<file path="src/rtl/bcd_scan_mux.sv">
// bcd_scan_mux: scans NDIG double-buffered BCD digits onto one shared BCD bus.
// The block drives active-low anode enables in step with that bus, with a
// one-cycle dead time between digit slots.
// New digit values move from the shadow buffer into the active buffer only at
// frame boundaries.
// Optional feature macro: LEADING_ZERO_BLANK_EN. When it is defined, digits above
// the most significant nonzero digit are kept dark.
module bcd_scan_mux #(
  parameter int unsigned NDIG     = 4,
  parameter int unsigned PRESCALE = 50000
) (
  input  logic              clk,
  input  logic              rst,
  input  logic              load,
  input  logic [4*NDIG-1:0] digits_in,
  output logic [3:0]        bcd_out,
  output logic [NDIG-1:0]   an_n,
  output logic              frame_done,
  output logic              pending
);

  localparam int unsigned PW = $clog2(PRESCALE);
  localparam int unsigned IW = $clog2(NDIG);

  logic [PW-1:0]      r_presc;
  logic [IW-1:0]      r_idx;
  logic [4*NDIG-1:0]  r_active;
  logic [4*NDIG-1:0]  r_shadow;
  logic               r_pending;
  logic [3:0]         r_bcd;
  logic [NDIG-1:0]    r_an_n;
  logic               r_frame_done;

  logic               w_tick;
  logic               w_wrap;
  logic [3:0]         w_cur_digit;
  logic [NDIG-1:0]    w_lit_an;
  logic               w_dark;

  assign w_tick   = (r_presc == PW'(PRESCALE - 1));
  assign w_wrap   = w_tick && (r_idx == IW'(NDIG - 1));
  assign w_lit_an = ~(NDIG'(1) << r_idx);

  // Select the active-buffer nibble for the digit currently being scanned.
  always_comb begin
    w_cur_digit = 4'h0;
    for (int unsigned i = 0; i < NDIG; i++) begin
      if (IW'(i) == r_idx) w_cur_digit = r_active[4*i +: 4];
    end
  end

`ifdef LEADING_ZERO_BLANK_EN
  logic [NDIG-1:0]   r_blank;
  logic [NDIG-1:0]   w_blank_next;
  logic [4*NDIG-1:0] w_active_next;
  logic              w_seen;

  assign w_active_next = (w_wrap && r_pending) ? r_shadow : r_active;

  // Blank mask from the buffer that becomes active at this boundary.
  // Walk from the top digit down; stop blanking at the first nonzero digit.
  // Digit 0 is never blanked.
  always_comb begin
    w_blank_next = '0;
    w_seen       = 1'b0;
    for (int unsigned k = 0; k < NDIG - 1; k++) begin
      if (w_active_next[4*(NDIG-1-k) +: 4] != 4'h0) w_seen = 1'b1;
      w_blank_next[NDIG-1-k] = !w_seen;
    end
  end

  // Blank mask register, refreshed at each frame boundary.
  always_ff @(posedge clk or posedge rst) begin
    if (rst)         r_blank <= '0;
    else if (w_wrap) r_blank <= w_blank_next;
  end

  assign w_dark = r_blank[r_idx];
`else
  assign w_dark = 1'b0;
`endif

  // Prescaler and digit index; the index advances on each tick and wraps per frame.
  always_ff @(posedge clk or posedge rst) begin
    if (rst) begin
      r_presc <= '0;
      r_idx   <= '0;
    end else begin
      if (w_tick) begin
        r_presc <= '0;
        r_idx   <= w_wrap ? '0 : r_idx + IW'(1);
      end else begin
        r_presc <= r_presc + PW'(1);
      end
    end
  end

  // Double buffer. A load in the boundary cycle still lets the old shadow through
  // to the active buffer. The freshly loaded data then stays pending for one more frame.
  always_ff @(posedge clk or posedge rst) begin
    if (rst) begin
      r_active  <= '0;
      r_shadow  <= '0;
      r_pending <= 1'b0;
    end else begin
      if (w_wrap && r_pending) r_active <= r_shadow;
      if (load) begin
        r_shadow  <= digits_in;
        r_pending <= 1'b1;
      end else if (w_wrap) begin
        r_pending <= 1'b0;
      end
    end
  end

  // Registered display outputs. The tick cycle forces a one-cycle anode dead time,
  // and the BCD bus holds its value during that cycle.
  always_ff @(posedge clk or posedge rst) begin
    if (rst) begin
      r_bcd        <= 4'h0;
      r_an_n       <= '1;
      r_frame_done <= 1'b0;
    end else begin
      r_frame_done <= w_wrap;
      if (w_tick) begin
        r_an_n <= '1;
      end else begin
        r_bcd  <= w_cur_digit;
        r_an_n <= w_dark ? '1 : w_lit_an;
      end
    end
  end

  assign bcd_out    = r_bcd;
  assign an_n       = r_an_n;
  assign frame_done = r_frame_done;
  assign pending    = r_pending;

endmodule

</file>
<file path="config.mk">
export PLATFORM = ihp-sg13g2
export DESIGN_NAME = bcd_scan_mux
export DESIGN_NICKNAME = d
export VERILOG_FILES = /design/src/rtl/bcd_scan_mux.sv
export SDC_FILE = /design/constraint.sdc
export NUM_CORES = 1
export LEC_CHECK = 0
export ABC_CLOCK_PERIOD_IN_PS = 2970
export BUFFER_PORTS_ARGS = -buffer_cell sg13g2_buf_2
export CAP_MARGIN = 15
export CORE_ASPECT_RATIO = 0.6
export CORE_MARGIN = 20
export CORE_UTILIZATION = 35
export CTS_CLUSTER_SIZE = 7
export DETAILED_ROUTE_END_ITERATION = 10
export SYNTH_ARGS = -nofsm -noshare
export SYNTH_HDL_FRONTEND = slang
export SYNTH_SLANG_ARGS = --single-unit
</file>
<file path="constraint.sdc">
create_clock -name clk -period 2.97 [get_ports clk]
set_input_delay 0.594 -clock clk [delete_from_list [all_inputs] [get_ports clk]]
set_output_delay 0.594 -clock clk [all_outputs]
set_load 0.1 [all_outputs]
</file>
==> results of run 1 <==
==> worst register-to-register path: cells and delay by family (launching register included) <==
kind | cells | stage delay [ns]
AND/OR/NAND/NOR | 3 | 0.73
flip-flops | 1 | 0.22
multiplexers | 1 | 0.16
buffers and inverters | 2 | 0.38
==> per-stage QoR <==
step / cells / setup slack (ns) / utilization (%) / instance area [um^2]
floorplan: 183 / 1.12 / - / 4570
global placement: 221 / 1.37 / 39.6 / 4850
detailed placement: 221 / 1.36 / 39.6 / 4850
CTS: 242 / 1.36 / 45.9 / 5620
global route: 242 / 1.26 / 45.9 / 5620
finish: 242 / 1.37 / 45.9 / 5620
==> layout make-up <==
type	instances	area (um^2)	share of cell area (%)
multi-input combinational	102	1460	25.9
inverter	13	70.8	1.26
clock inverter	4	21.8	0.387
clock buffer	17	749	13.3
sequential	60	2940	52.3
timing repair buffer	46	385	6.84
==> flip-flops by register name, indices dropped and copies added (netlist names) <==
name	cells
r_active	16
r_presc	16
r_shadow	16
an_n	4
bcd_out	4
r_idx	2
frame_done	1
pending	1
==> how the worst min path moves through the flow <==
stage / startpoint / to / slack (ns)
after floorplan: r_presc[5]$_DFF_PP0_ / r_presc[5]$_DFF_PP0_ / 0.27
after global placement: r_presc[3]$_DFF_PP0_ / r_presc[3]$_DFF_PP0_ / 0.28
after detailed placement: r_presc[1]$_DFF_PP0_ / r_presc[1]$_DFF_PP0_ / 0.29
after CTS: r_presc[1]$_DFF_PP0_ / r_presc[1]$_DFF_PP0_ / 0.29
after global routing: r_presc[13]$_DFF_PP0_ / r_presc[13]$_DFF_PP0_ / 0.31
final: r_presc[1]$_DFF_PP0_ / r_presc[1]$_DFF_PP0_ / 0.29
==> synthesized netlist by cell type (2+ instances only) <==
cell type  number  area (um^2)
buf_1           4         29.0
buf_2           2         18.1
dfrbpq_1       60         2940
inv_1          13         70.8
mux2_1         36          653
mux4_1          4          152
nand2_1         9         65.3
nand3_1         4         36.3
nand4_1         4         43.5
nor2_1          6         43.5
nor3_1          4         36.3
nor4_1          3         32.7
o21ai_1         8         72.6
or2_1           2         18.1
or3_1           3         38.1
or4_1           2         29.0
xnor2_1        11          160
xor2_1          2         29.0
==> cell usage in the layout (no fill, tap or decap), drive strengths merged <==
cell    Yosys  final
a21oi       1      1
buf         8     63
dfrbpq     60     60
inv        13     17
mux2       36     36
mux4        4      4
nand2       9      9
nand3       4      4
nand3b      1      1
nand4       4      4
nor2        6      6
nor2b       1      1
nor3        5      5
nor4        3      3
o21ai       8      8
or2         2      2
or3         3      3
or4         2      2
xnor2      11     11
xor2        2      2
==> power by group <==
group / switching (W) / total, W / internal [W]
sequential: 0.00000743 / 0.00111 / 0.00110
combinational: 0.0000172 / 0.0000380 / 0.0000208
clock: 0.000293 / 0.00110 / 0.000807
total: 0.000318 / 0.00225 / 0.00193
==> metal layers <==
layer / wire (um) / vias to the layer above
Metal1: - / 803
Metal2: 3040 / 662
Metal3: 3790 / 21
Metal4: 40 / 0
Metal5: 0 / -
==> logic make-up after synthesis <==
kind of cell / synth area share, %
DFF: 64.3
muxes: 17.6
AOI/OAI and AO/OA: 1.79
xor gates and xnor gates: 4.13
and+or+nand+nor: 8.33
buffers and inverters: 3.89
==> out/qor.csv, run 1 <==
stage,metric,value,unit
floorplanning,Row Count,22,
routing,vias per cell,6.14,
critical_path,origin of the worst setup path,r_presc[10]$_DFF_PP0_,
yosys,Syn Inst Count,183,
routing,drt initial violations,62,
hold_path,hold depth,1,
clock_network,CTS max path bufs,2,
grt,pin count of the biggest net entering global routing,17,
floorplanning,Core ar.,12300,um^2
floorplanning,Top Ports,29,
critical_path,end of the critical path,r_active[12]$_DFFE_PP0P_,
outcome,failing checks,max-fanout violations,
timing,final critical-path share of the clock period,53.7,%
yosys,distinct cell type count after synthesis,24,
yosys,Synth Register Bits,60,
placed_design,hpwl dp,5.27,mm
critical_path,CP arrival,1.76,ns
grt,Metal3 Resource Use GR,8.16,%
floorplanning,Die ar.,24100,um^2
layout,share of cells above drive strength 1,19.0,%
routing,Post-DRT Antenna Nets,0,
floorplanning,Die Y,129,um
critical_path,Worst setup SP type,flip-flop,
critical_path,"Largest stage delay, worst path",0.36,ns
floorplanning,tap cells,0,
pwr,power per standard cell area,400,nW/um^2
timing,pins over their fanout limit,1,
critical_path,cell mode on critical path,buf_1,
routing,DR vias,1486,
grt,"Remaining Overflow, GRT",0,
critical_path,crit path max-delay cell type,or4_1,
timing,WHS,0.294,ns
critical_path,Reg-to-Reg Start,r_presc[10]$_DFF_PP0_,
flow_run,Max-Cap Viols,0,
outcome,status,"complete, but fails checks",
layout,n_diodes,0,
placed_design,IO buf count,28,
yosys,Netlist Area Pre-Place,4570,um^2
routing,DRC,0,
critical_path,"delay-heaviest family, CP",simple AND/OR/NAND/NOR gates,
critical_path,"reg-to-reg slack, setup",1.37,ns
floorplanning,Die W,188,um
grt,number of global-route vias before repair,1663,
clock_network,clock slew at reported path FFs,0.03,ns
grt,GRT Metal2 Usage,8.77,%
yosys,sequential fraction of the synthesis area,64.3,%
clock_network,post_cts resized,0,
grt,all-layer global routing usage,4.22,%
critical_path,R2R depth,6,
timing,final slew viol count,0,
critical_path,required time of the critical path,3.14,ns
yosys,post-synth net total,202,
critical_path,Critical Path End Type,flip-flop,
timing,clk_skew,0.00376,ns
yosys,Synth Warn #,1,
pwr,Tot Pwr,0.00225,W
hold_path,Worst Hold Class,flip-flop to flip-flop,
critical_path,number of buffers and inverters on the critical path,2,
clock_network,CTS tree,built,
timing,unrepaired setup endpoints after global routing,false,
placed_design,gpl congestion,0.500,
timing,Final min period,1.60,ns
routing,total wire length,6.86,mm
layout,# fillers,672,
timing,# setup viols final,0,
layout,"Area growth, synth to finish",22.9,%
grt,initial antenna violation count,0,
yosys,Avg Inst Size Synth,25.0,um^2
critical_path,Critical Path Stages,6,
clock_network,CTS HTree Levels,4,
timing,Max-slew headroom,85.2,%
critical_path,Worst R2R End,r_active[12]$_DFFE_PP0P_,
grt,Metal4 Use GR,0,%
timing,Achievable Freq,627,MHz
critical_path,Worst Setup Path Type,flip-flop to flip-flop,
timing,setup tns final,0,ns
layout,Nets,259,
routing,First-pass DRT Iterations,4,
clock_network,Clock Tree Root,buf_8,
clock_network,Skew-Pair Late Insertion Delay,0.29,ns
pwr,P_leak,461,nW
clock_network,post-CTS setup buffer count,0,
routing,Avg WL per Cell,28.4,um
floorplanning,Initial Util,37.3,%
clock_network,# clock sinks,60,
timing,worst slew pin tran,0.370,ns
timing,Fin. Hold Viols,0,
pwr,Peak VDD IR,3.73,mV
yosys,ys flop type,dfrbpq_1,
critical_path,CP Cell Sequence,nor2b_1 -> nand4_1 -> or4_1 -> buf_1 -> buf_1 -> mux2_1,
clock_network,CTS hold repair buffers,0,
grt,first-pass GRT wire length,10.7,mm
clock_network,total CTS buffers,17,
critical_path,Crit Path Max Fanout,8,
grt,grt peak-use layer,Metal2,
Power figures use the tool's default switching activity.
==> run 2: changes to the inputs <==
Settings changed: ABC_CLOCK_PERIOD_IN_PS 2970 to 1400.
Clock period 2.97 ns to 1.4 ns, I/O delays scaled along.
==> run 2 against run 1 <==
The flow still finishes with violations (max-fanout violations). Register-to-register slack worse by 1.2 ns. Hold slack worse by 0.12 ns. Cell area increased by 1.2%. Largest power group unchanged. Maximum frequency rose by 26%. Via count up 1.3%.
==> out/qor.csv, run 2 (synthesized netlist as in run 1, its figures left out) <==
stage,metric,value,unit,change
outcome,status,"complete, but fails checks",,
outcome,failing checks,max-fanout violations,,
clock_network,clock slew at reported path FFs,0.03,ns,about the same
routing,Post-DRT Antenna Nets,0,,unchanged
pwr,Comb power frac,1.8,%,about the same
floorplanning,Die Y,129,um,unchanged
critical_path,cell mode on critical path,or4_1,,
clock_network,post_cts resized,0,,unchanged
pwr,Peak VDD IR,5.35,mV,+43%
timing,worst slew pin tran,0.232,ns,-0.138 ns
layout,share of cells above drive strength 1,20.9,%,+1.9 points
pwr,sequential power share,49.4,%,about the same
grt,first-pass GRT wire length,10.8,mm,+0.61%
routing,Avg WL per Cell,27.3,um,-3.8%
routing,vias per cell,6.05,,-1.5%
timing,pins over their fanout limit,1,,unchanged
grt,initial antenna violation count,0,,unchanged
critical_path,crit path max-delay cell type,or4_1,,
clock_network,CTS hold repair buffers,0,,unchanged
grt,all-layer global routing usage,4.28,%,+0.058 points
floorplanning,Top Ports,29,,unchanged
layout,largest registers,"r_active x16, r_presc x16, r_shadow x16",,
routing,DR vias,1506,,+1.3%
pwr,Tot Pwr,0.00477,W,+110%
timing,Max-slew headroom,90.7,%,+5.5 points
layout,"Area growth, synth to finish",24.4,%,
critical_path,"Largest stage delay, worst path",0.23,ns,-0.13 ns
critical_path,"reg-to-reg slack, setup",0.13,ns,-1.24 ns
timing,clk_skew,0.00823,ns,+0.00447 ns
clock_network,CTS HTree Levels,4,,unchanged
pwr,P_int,0.00410,W,+110%
floorplanning,Initial Util,37.3,%,unchanged
flow_run,Max-Cap Viols,0,,unchanged
grt,pin count of the biggest net entering global routing,17,,unchanged
routing,Metal3 wire length,3.63,mm,-4.0%
floorplanning,Die W,188,um,unchanged
floorplanning,Core ar.,12300,um^2,unchanged
clock_network,# clock sinks,60,,unchanged
layout,n_diodes,0,,unchanged
critical_path,"delay-heaviest family, CP",simple AND/OR/NAND/NOR gates,,
routing,drt initial violations,77,,+24%
layout,Multi-input gate area,1460,um^2,unchanged
critical_path,required time of the critical path,1.57,ns,-1.57 ns
pwr,clock share of power,48.8,%,about the same
pwr,Sw Ratio,14.0,%,-0.16 points
hold_path,Worst Hold Class,input pin to flip-flop,,
pwr,P_leak,455,nW,-1.2%
critical_path,Worst Setup Path Type,flip-flop to flip-flop,,
grt,number of global-route vias before repair,1692,,+1.7%
critical_path,CP arrival,1.44,ns,-0.32 ns
placed_design,IO buf count,28,,unchanged
critical_path,Crit Path Max Fanout,8,,unchanged
timing,WHS,0.179,ns,-0.115 ns
clock_network,total CTS buffers,17,,unchanged
placed_design,gpl congestion,0.494,,-1.3%
timing,Achievable Freq,789,MHz,+26%
pwr,power per standard cell area,838,nW/um^2,+110%
floorplanning,Die ar.,24100,um^2,unchanged
timing,setup tns final,0,ns,unchanged
routing,First-pass DRT Iterations,4,,unchanged
routing,DRC,0,,unchanged
routing,Metal2 Wirelength,3.09,mm,+1.8%
critical_path,Critical Path End Type,flip-flop,,
critical_path,number of buffers and inverters on the critical path,1,,-1
routing,total wire length,6.79,mm,-0.99%
layout,Nets,266,,+2.7%
floorplanning,Row Count,22,,unchanged
pwr,Sw Pwr,0.000665,W,+110%
timing,Fin. Hold Viols,0,,unchanged
routing,Metal4 wire length,69,um,+73%
grt,"Remaining Overflow, GRT",0,,unchanged
floorplanning,tap cells,0,,unchanged
layout,# fillers,680,,+1.2%
layout,"commonest non-fill, non-tap cell in the layout",dfrbpq_1,,
timing,final critical-path share of the clock period,90.5,%,+37 points
layout,most frequent cells in the layout,"dfrbpq_1, mux2_1, buf_2",,
timing,final slew viol count,0,,unchanged
clock_network,CTS tree,built,,
clock_network,Clock Tree Root,buf_8,,
timing,# setup viols final,0,,unchanged
critical_path,Worst setup SP type,flip-flop,,
clock_network,Skew-Pair Late Insertion Delay,0.29,ns,about the same
placed_design,hpwl dp,5.03,mm,-4.4%
timing,Final min period,1.27,ns,-0.329 ns
clock_network,CTS max path bufs,2,,unchanged
critical_path,CP Cell Sequence,nand3_1 -> or4_1 -> or4_1 -> buf_1 -> mux2_1,,
layout,FF/Latch Area,2940,um^2,unchanged
run 2: power groups by stage:
stage / Clock [W] / Combinational [W] / Sequential [W]
after floorplan: 0 / 0.0000506 / 0.00237
after global placement: 0 / 0.0000846 / 0.00238
after detailed placement: 0 / 0.0000851 / 0.00238
after CTS: 0.00237 / 0.0000856 / 0.00236
after global routing: 0.00243 / 0.0000926 / 0.00236
final: 0.00233 / 0.0000840 / 0.00236
run 2: worst paths after layout:
| kind | start | end | depth (start not counted) |
|---|---|---|---|
| min in group asynchronous | rst | r_shadow[4]$_DFFE_PP0P_ | 2 |
| max reg2reg | r_presc[8]$_DFF_PP0_ | r_active[0]$_DFFE_PP0P_ | 5 |
| min reg2reg | r_presc[7]$_DFF_PP0_ | r_presc[7]$_DFF_PP0_ | 1 |
| min | digits_in[12] | r_shadow[12]$_DFFE_PP0P_ | 2 |
| max | r_presc[8]$_DFF_PP0_ | r_active[0]$_DFFE_PP0P_ | 5 |
| max in group asynchronous | rst | r_presc[8]$_DFF_PP0_ | 4 |
run 2: routing by layer:
metal	track usage (%)	part of all wire, %
Metal2	9.25	46
Metal3	8.01	53
Metal4	0	1.0
Metal5	0	0
run 2: timing repair:
action / CTS / global route
setup endpoints to repair: 0 / 15
setup buffers: 0 / 1
endpoints found under the hold margin: 0 / 0
run 2: cell type report:
type                            count  share of cell area (%)
Sequential cell                    60                    51.7
Timing Repair Buffer               53                    7.91
Multi-Input combinational cell    102                    25.6
Inverter                           13                    1.28
Clock buffer                       17                    13.2
Clock inverter                      4                   0.383
run 2: stage by stage:
step | instance area [um^2] | std cells | util (%) | worst slack [ns]
floorplan | 4580 | 183 | - | 0.209
global placement | 4900 | 227 | 40.0 | 0.165
detailed placement | 4900 | 227 | 40.0 | 0.138
CTS | 5680 | 248 | 46.3 | 0.0892
global route | 5690 | 249 | 46.4 | -0.00314
finish | 5690 | 249 | 46.4 | 0.133
==> run 3: changes to the inputs <==
Settings changed: CORE_ASPECT_RATIO 0.6 to 1.5, CORE_MARGIN 20 to 25, CTS_CLUSTER_SIZE 7 to 5.
==> run 3 against run 2 <==
The run still ends with max-fanout violations unresolved. Die area grew 13%. Register-to-register slack got worse by 0.02 ns. Routed wire length is 8.2% lower. Hold slack got worse by 0.037 ns. Setup slack worse by 0.015 ns. Critical endpoint is now r_active[15]$_DFFE_PP0P_. Highest routed layer unchanged.
==> out/qor.csv, run 3 (synthesized netlist as in run 1, its figures left out) <==
stage,metric,value,unit,change
floorplanning,Top Ports,29,,unchanged
layout,"Area growth, synth to finish",16.9,%,
pwr,P_leak,489,nW,+7.5%
floorplanning,Die Y,190,um,+48%
layout,most frequent cells in the layout,"dfrbpq_1, mux2_1, buf_2",,
placed_design,IO buf count,28,,unchanged
floorplanning,Initial Util,36.3,%,-1.0 points
timing,# setup viols final,0,,unchanged
clock_network,CTS max path bufs,2,,unchanged
timing,pins over their fanout limit,1,,unchanged
timing,Final min period,1.28,ns,+0.0152 ns
routing,vias per cell,5.97,,-1.3%
floorplanning,tap cells,0,,unchanged
pwr,Tot Pwr,0.00376,W,-21%
timing,final critical-path share of the clock period,91.6,%,+1.1 points
critical_path,R2R depth,5,,unchanged
floorplanning,Row Count,36,,+64%
timing,PnR worst setup slack,0.118,ns,-0.0152 ns
layout,# fillers,729,,+7.2%
timing,WHS,0.142,ns,-0.0368 ns
clock_network,Skew-Pair Late Insertion Delay,0.32,ns,+0.03 ns
layout,"commonest non-fill, non-tap cell in the layout",dfrbpq_1,,
placed_design,gpl congestion,0.461,,-6.6%
floorplanning,Die W,143,um,-24%
critical_path,Worst R2R End,r_active[15]$_DFFE_PP0P_,,
clock_network,total CTS buffers,17,,unchanged
flow_run,Max-Cap Viols,0,,unchanged
routing,drt initial violations,93,,+21%
clock_network,post_cts resized,0,,unchanged
critical_path,Worst Setup Path Type,flip-flop to flip-flop,,
outcome,status,"complete, but fails checks",,
grt,"Remaining Overflow, GRT",0,,unchanged
routing,total wire length,6.24,mm,-8.2%
clock_network,post-CTS setup buffer count,0,,unchanged
clock_network,clock slew at reported path FFs,0.03,ns,about the same
critical_path,Critical Path End Type,flip-flop,,
timing,Max-slew headroom,89.5,%,-1.3 points
pwr,power per standard cell area,704,nW/um^2,-16%
grt,number of global-route vias before repair,1643,,-2.9%
critical_path,required time of the critical path,1.61,ns,+0.04 ns
hold_path,Worst Hold Class,input pin to flip-flop,,
clock_network,# clock sinks,60,,unchanged
critical_path,end of the critical path,r_active[15]$_DFFE_PP0P_,,
critical_path,Crit Path Max Fanout,8,,unchanged
layout,share of cells above drive strength 1,21.0,%,+0.084 points
routing,Avg WL per Cell,25.2,um,-7.8%
timing,Fin. Hold Viols,0,,unchanged
clock_network,CTS hold repair buffers,0,,unchanged
timing,Achievable Freq,780,MHz,-1.2%
hold_path,hold path start,digits_in[7],,
placed_design,hpwl dp,4.73,mm,-6.0%
clock_network,CTS tree,built,,
grt,first-pass GRT wire length,10.2,mm,-5.0%
timing,setup tns final,0,ns,unchanged
grt,pin count of the biggest net entering global routing,17,,unchanged
layout,Nets,265,,-0.38%
critical_path,CP arrival,1.49,ns,+0.05 ns
outcome,failing checks,max-fanout violations,,
timing,final slew viol count,0,,unchanged
routing,First-pass DRT Iterations,4,,unchanged
layout,n_diodes,0,,unchanged
timing,unrepaired setup endpoints after global routing,false,,
floorplanning,Die ar.,27200,um^2,+13%
critical_path,Reg-to-Reg Start,r_presc[8]$_DFF_PP0_,,
grt,initial antenna violation count,0,,unchanged
routing,DR vias,1481,,-1.7%
grt,all-layer global routing usage,3.52,%,-0.76 points
clock_network,Clock Tree Root,buf_4,,
placed_design,dpl ws,0.125,ns,-0.0127 ns
pwr,Peak VDD IR,5.02,mV,-6.0%
timing,worst slew pin tran,0.264,ns,+0.0317 ns
timing,clk_skew,0.00445,ns,-0.00378 ns
layout,largest registers,"r_active x16, r_presc x16, r_shadow x16",,
clock_network,CTS HTree Levels,4,,unchanged
routing,Post-DRT Antenna Nets,0,,unchanged
critical_path,"reg-to-reg slack, setup",0.12,ns,-0.02 ns
routing,DRC,0,,unchanged
floorplanning,Core ar.,12600,um^2,+2.9%
critical_path,origin of the worst setup path,r_presc[8]$_DFF_PP0_,,
critical_path,Worst setup SP type,flip-flop,,
==> run 3: cell count changes in the layout (fill, tap and decap cells not counted), sizes merged <==
cell | before | now
buf | 70 | 69
==> run 3: stage by stage <==
step	std cells	util [%]	cell area, um^2
3_5_place_dp	227	39.1	4930
6_report	248	42.4	5350
3_3_place_gp	227	39.1	4930
5_1_grt	248	42.4	5350
2_1_floorplan	183	-	4580
4_1_cts	248	42.4	5350
==> run 3: critical path: stages (launching register included) <==
cell	delay, ns
dfrbpq_1	0.22
nand3_1	0.15
or4_1	0.20
or4_1	0.31
buf_4	0.15
mux2_1	0.14
==> run 3: area by class of cell <==
cell class              count  area [um^2]  share of cell area, %
multi-input cells         102         1460                   27.3
flip-flops and latches     60         2940                   55.0
clock inverters             4         21.8                  0.407
inverters                  13         72.6                   1.36
clock buffers              17          392                   7.33
repair buffers             52          463                   8.66
==> run 3: power breakdown <==
part / switching (W) / internal, W
combinational: 0.0000357 / 0.0000471
sequential: 0.0000154 / 0.00234
clock: 0.000457 / 0.000866
==> run 3: worst min path at each step <==
stage / to / slack [ns] / cells after the start
after floorplan: r_presc[5]$_DFF_PP0_ / 0.27 / 1
after global placement: r_presc[5]$_DFF_PP0_ / 0.28 / 1
after detailed placement: r_presc[5]$_DFF_PP0_ / 0.29 / 1
after CTS: r_shadow[15]$_DFFE_PP0P_ / 0.13 / 2
after global routing: r_shadow[2]$_DFFE_PP0P_ / 0.10 / 2
final: r_shadow[7]$_DFFE_PP0P_ / 0.14 / 2
==> run 3: per-layer routing <==
metal   routed length, um  track usage, %
Metal4                 56               0
Metal2               3350            8.60
Metal3               2840            5.73
Metal5                  0               0
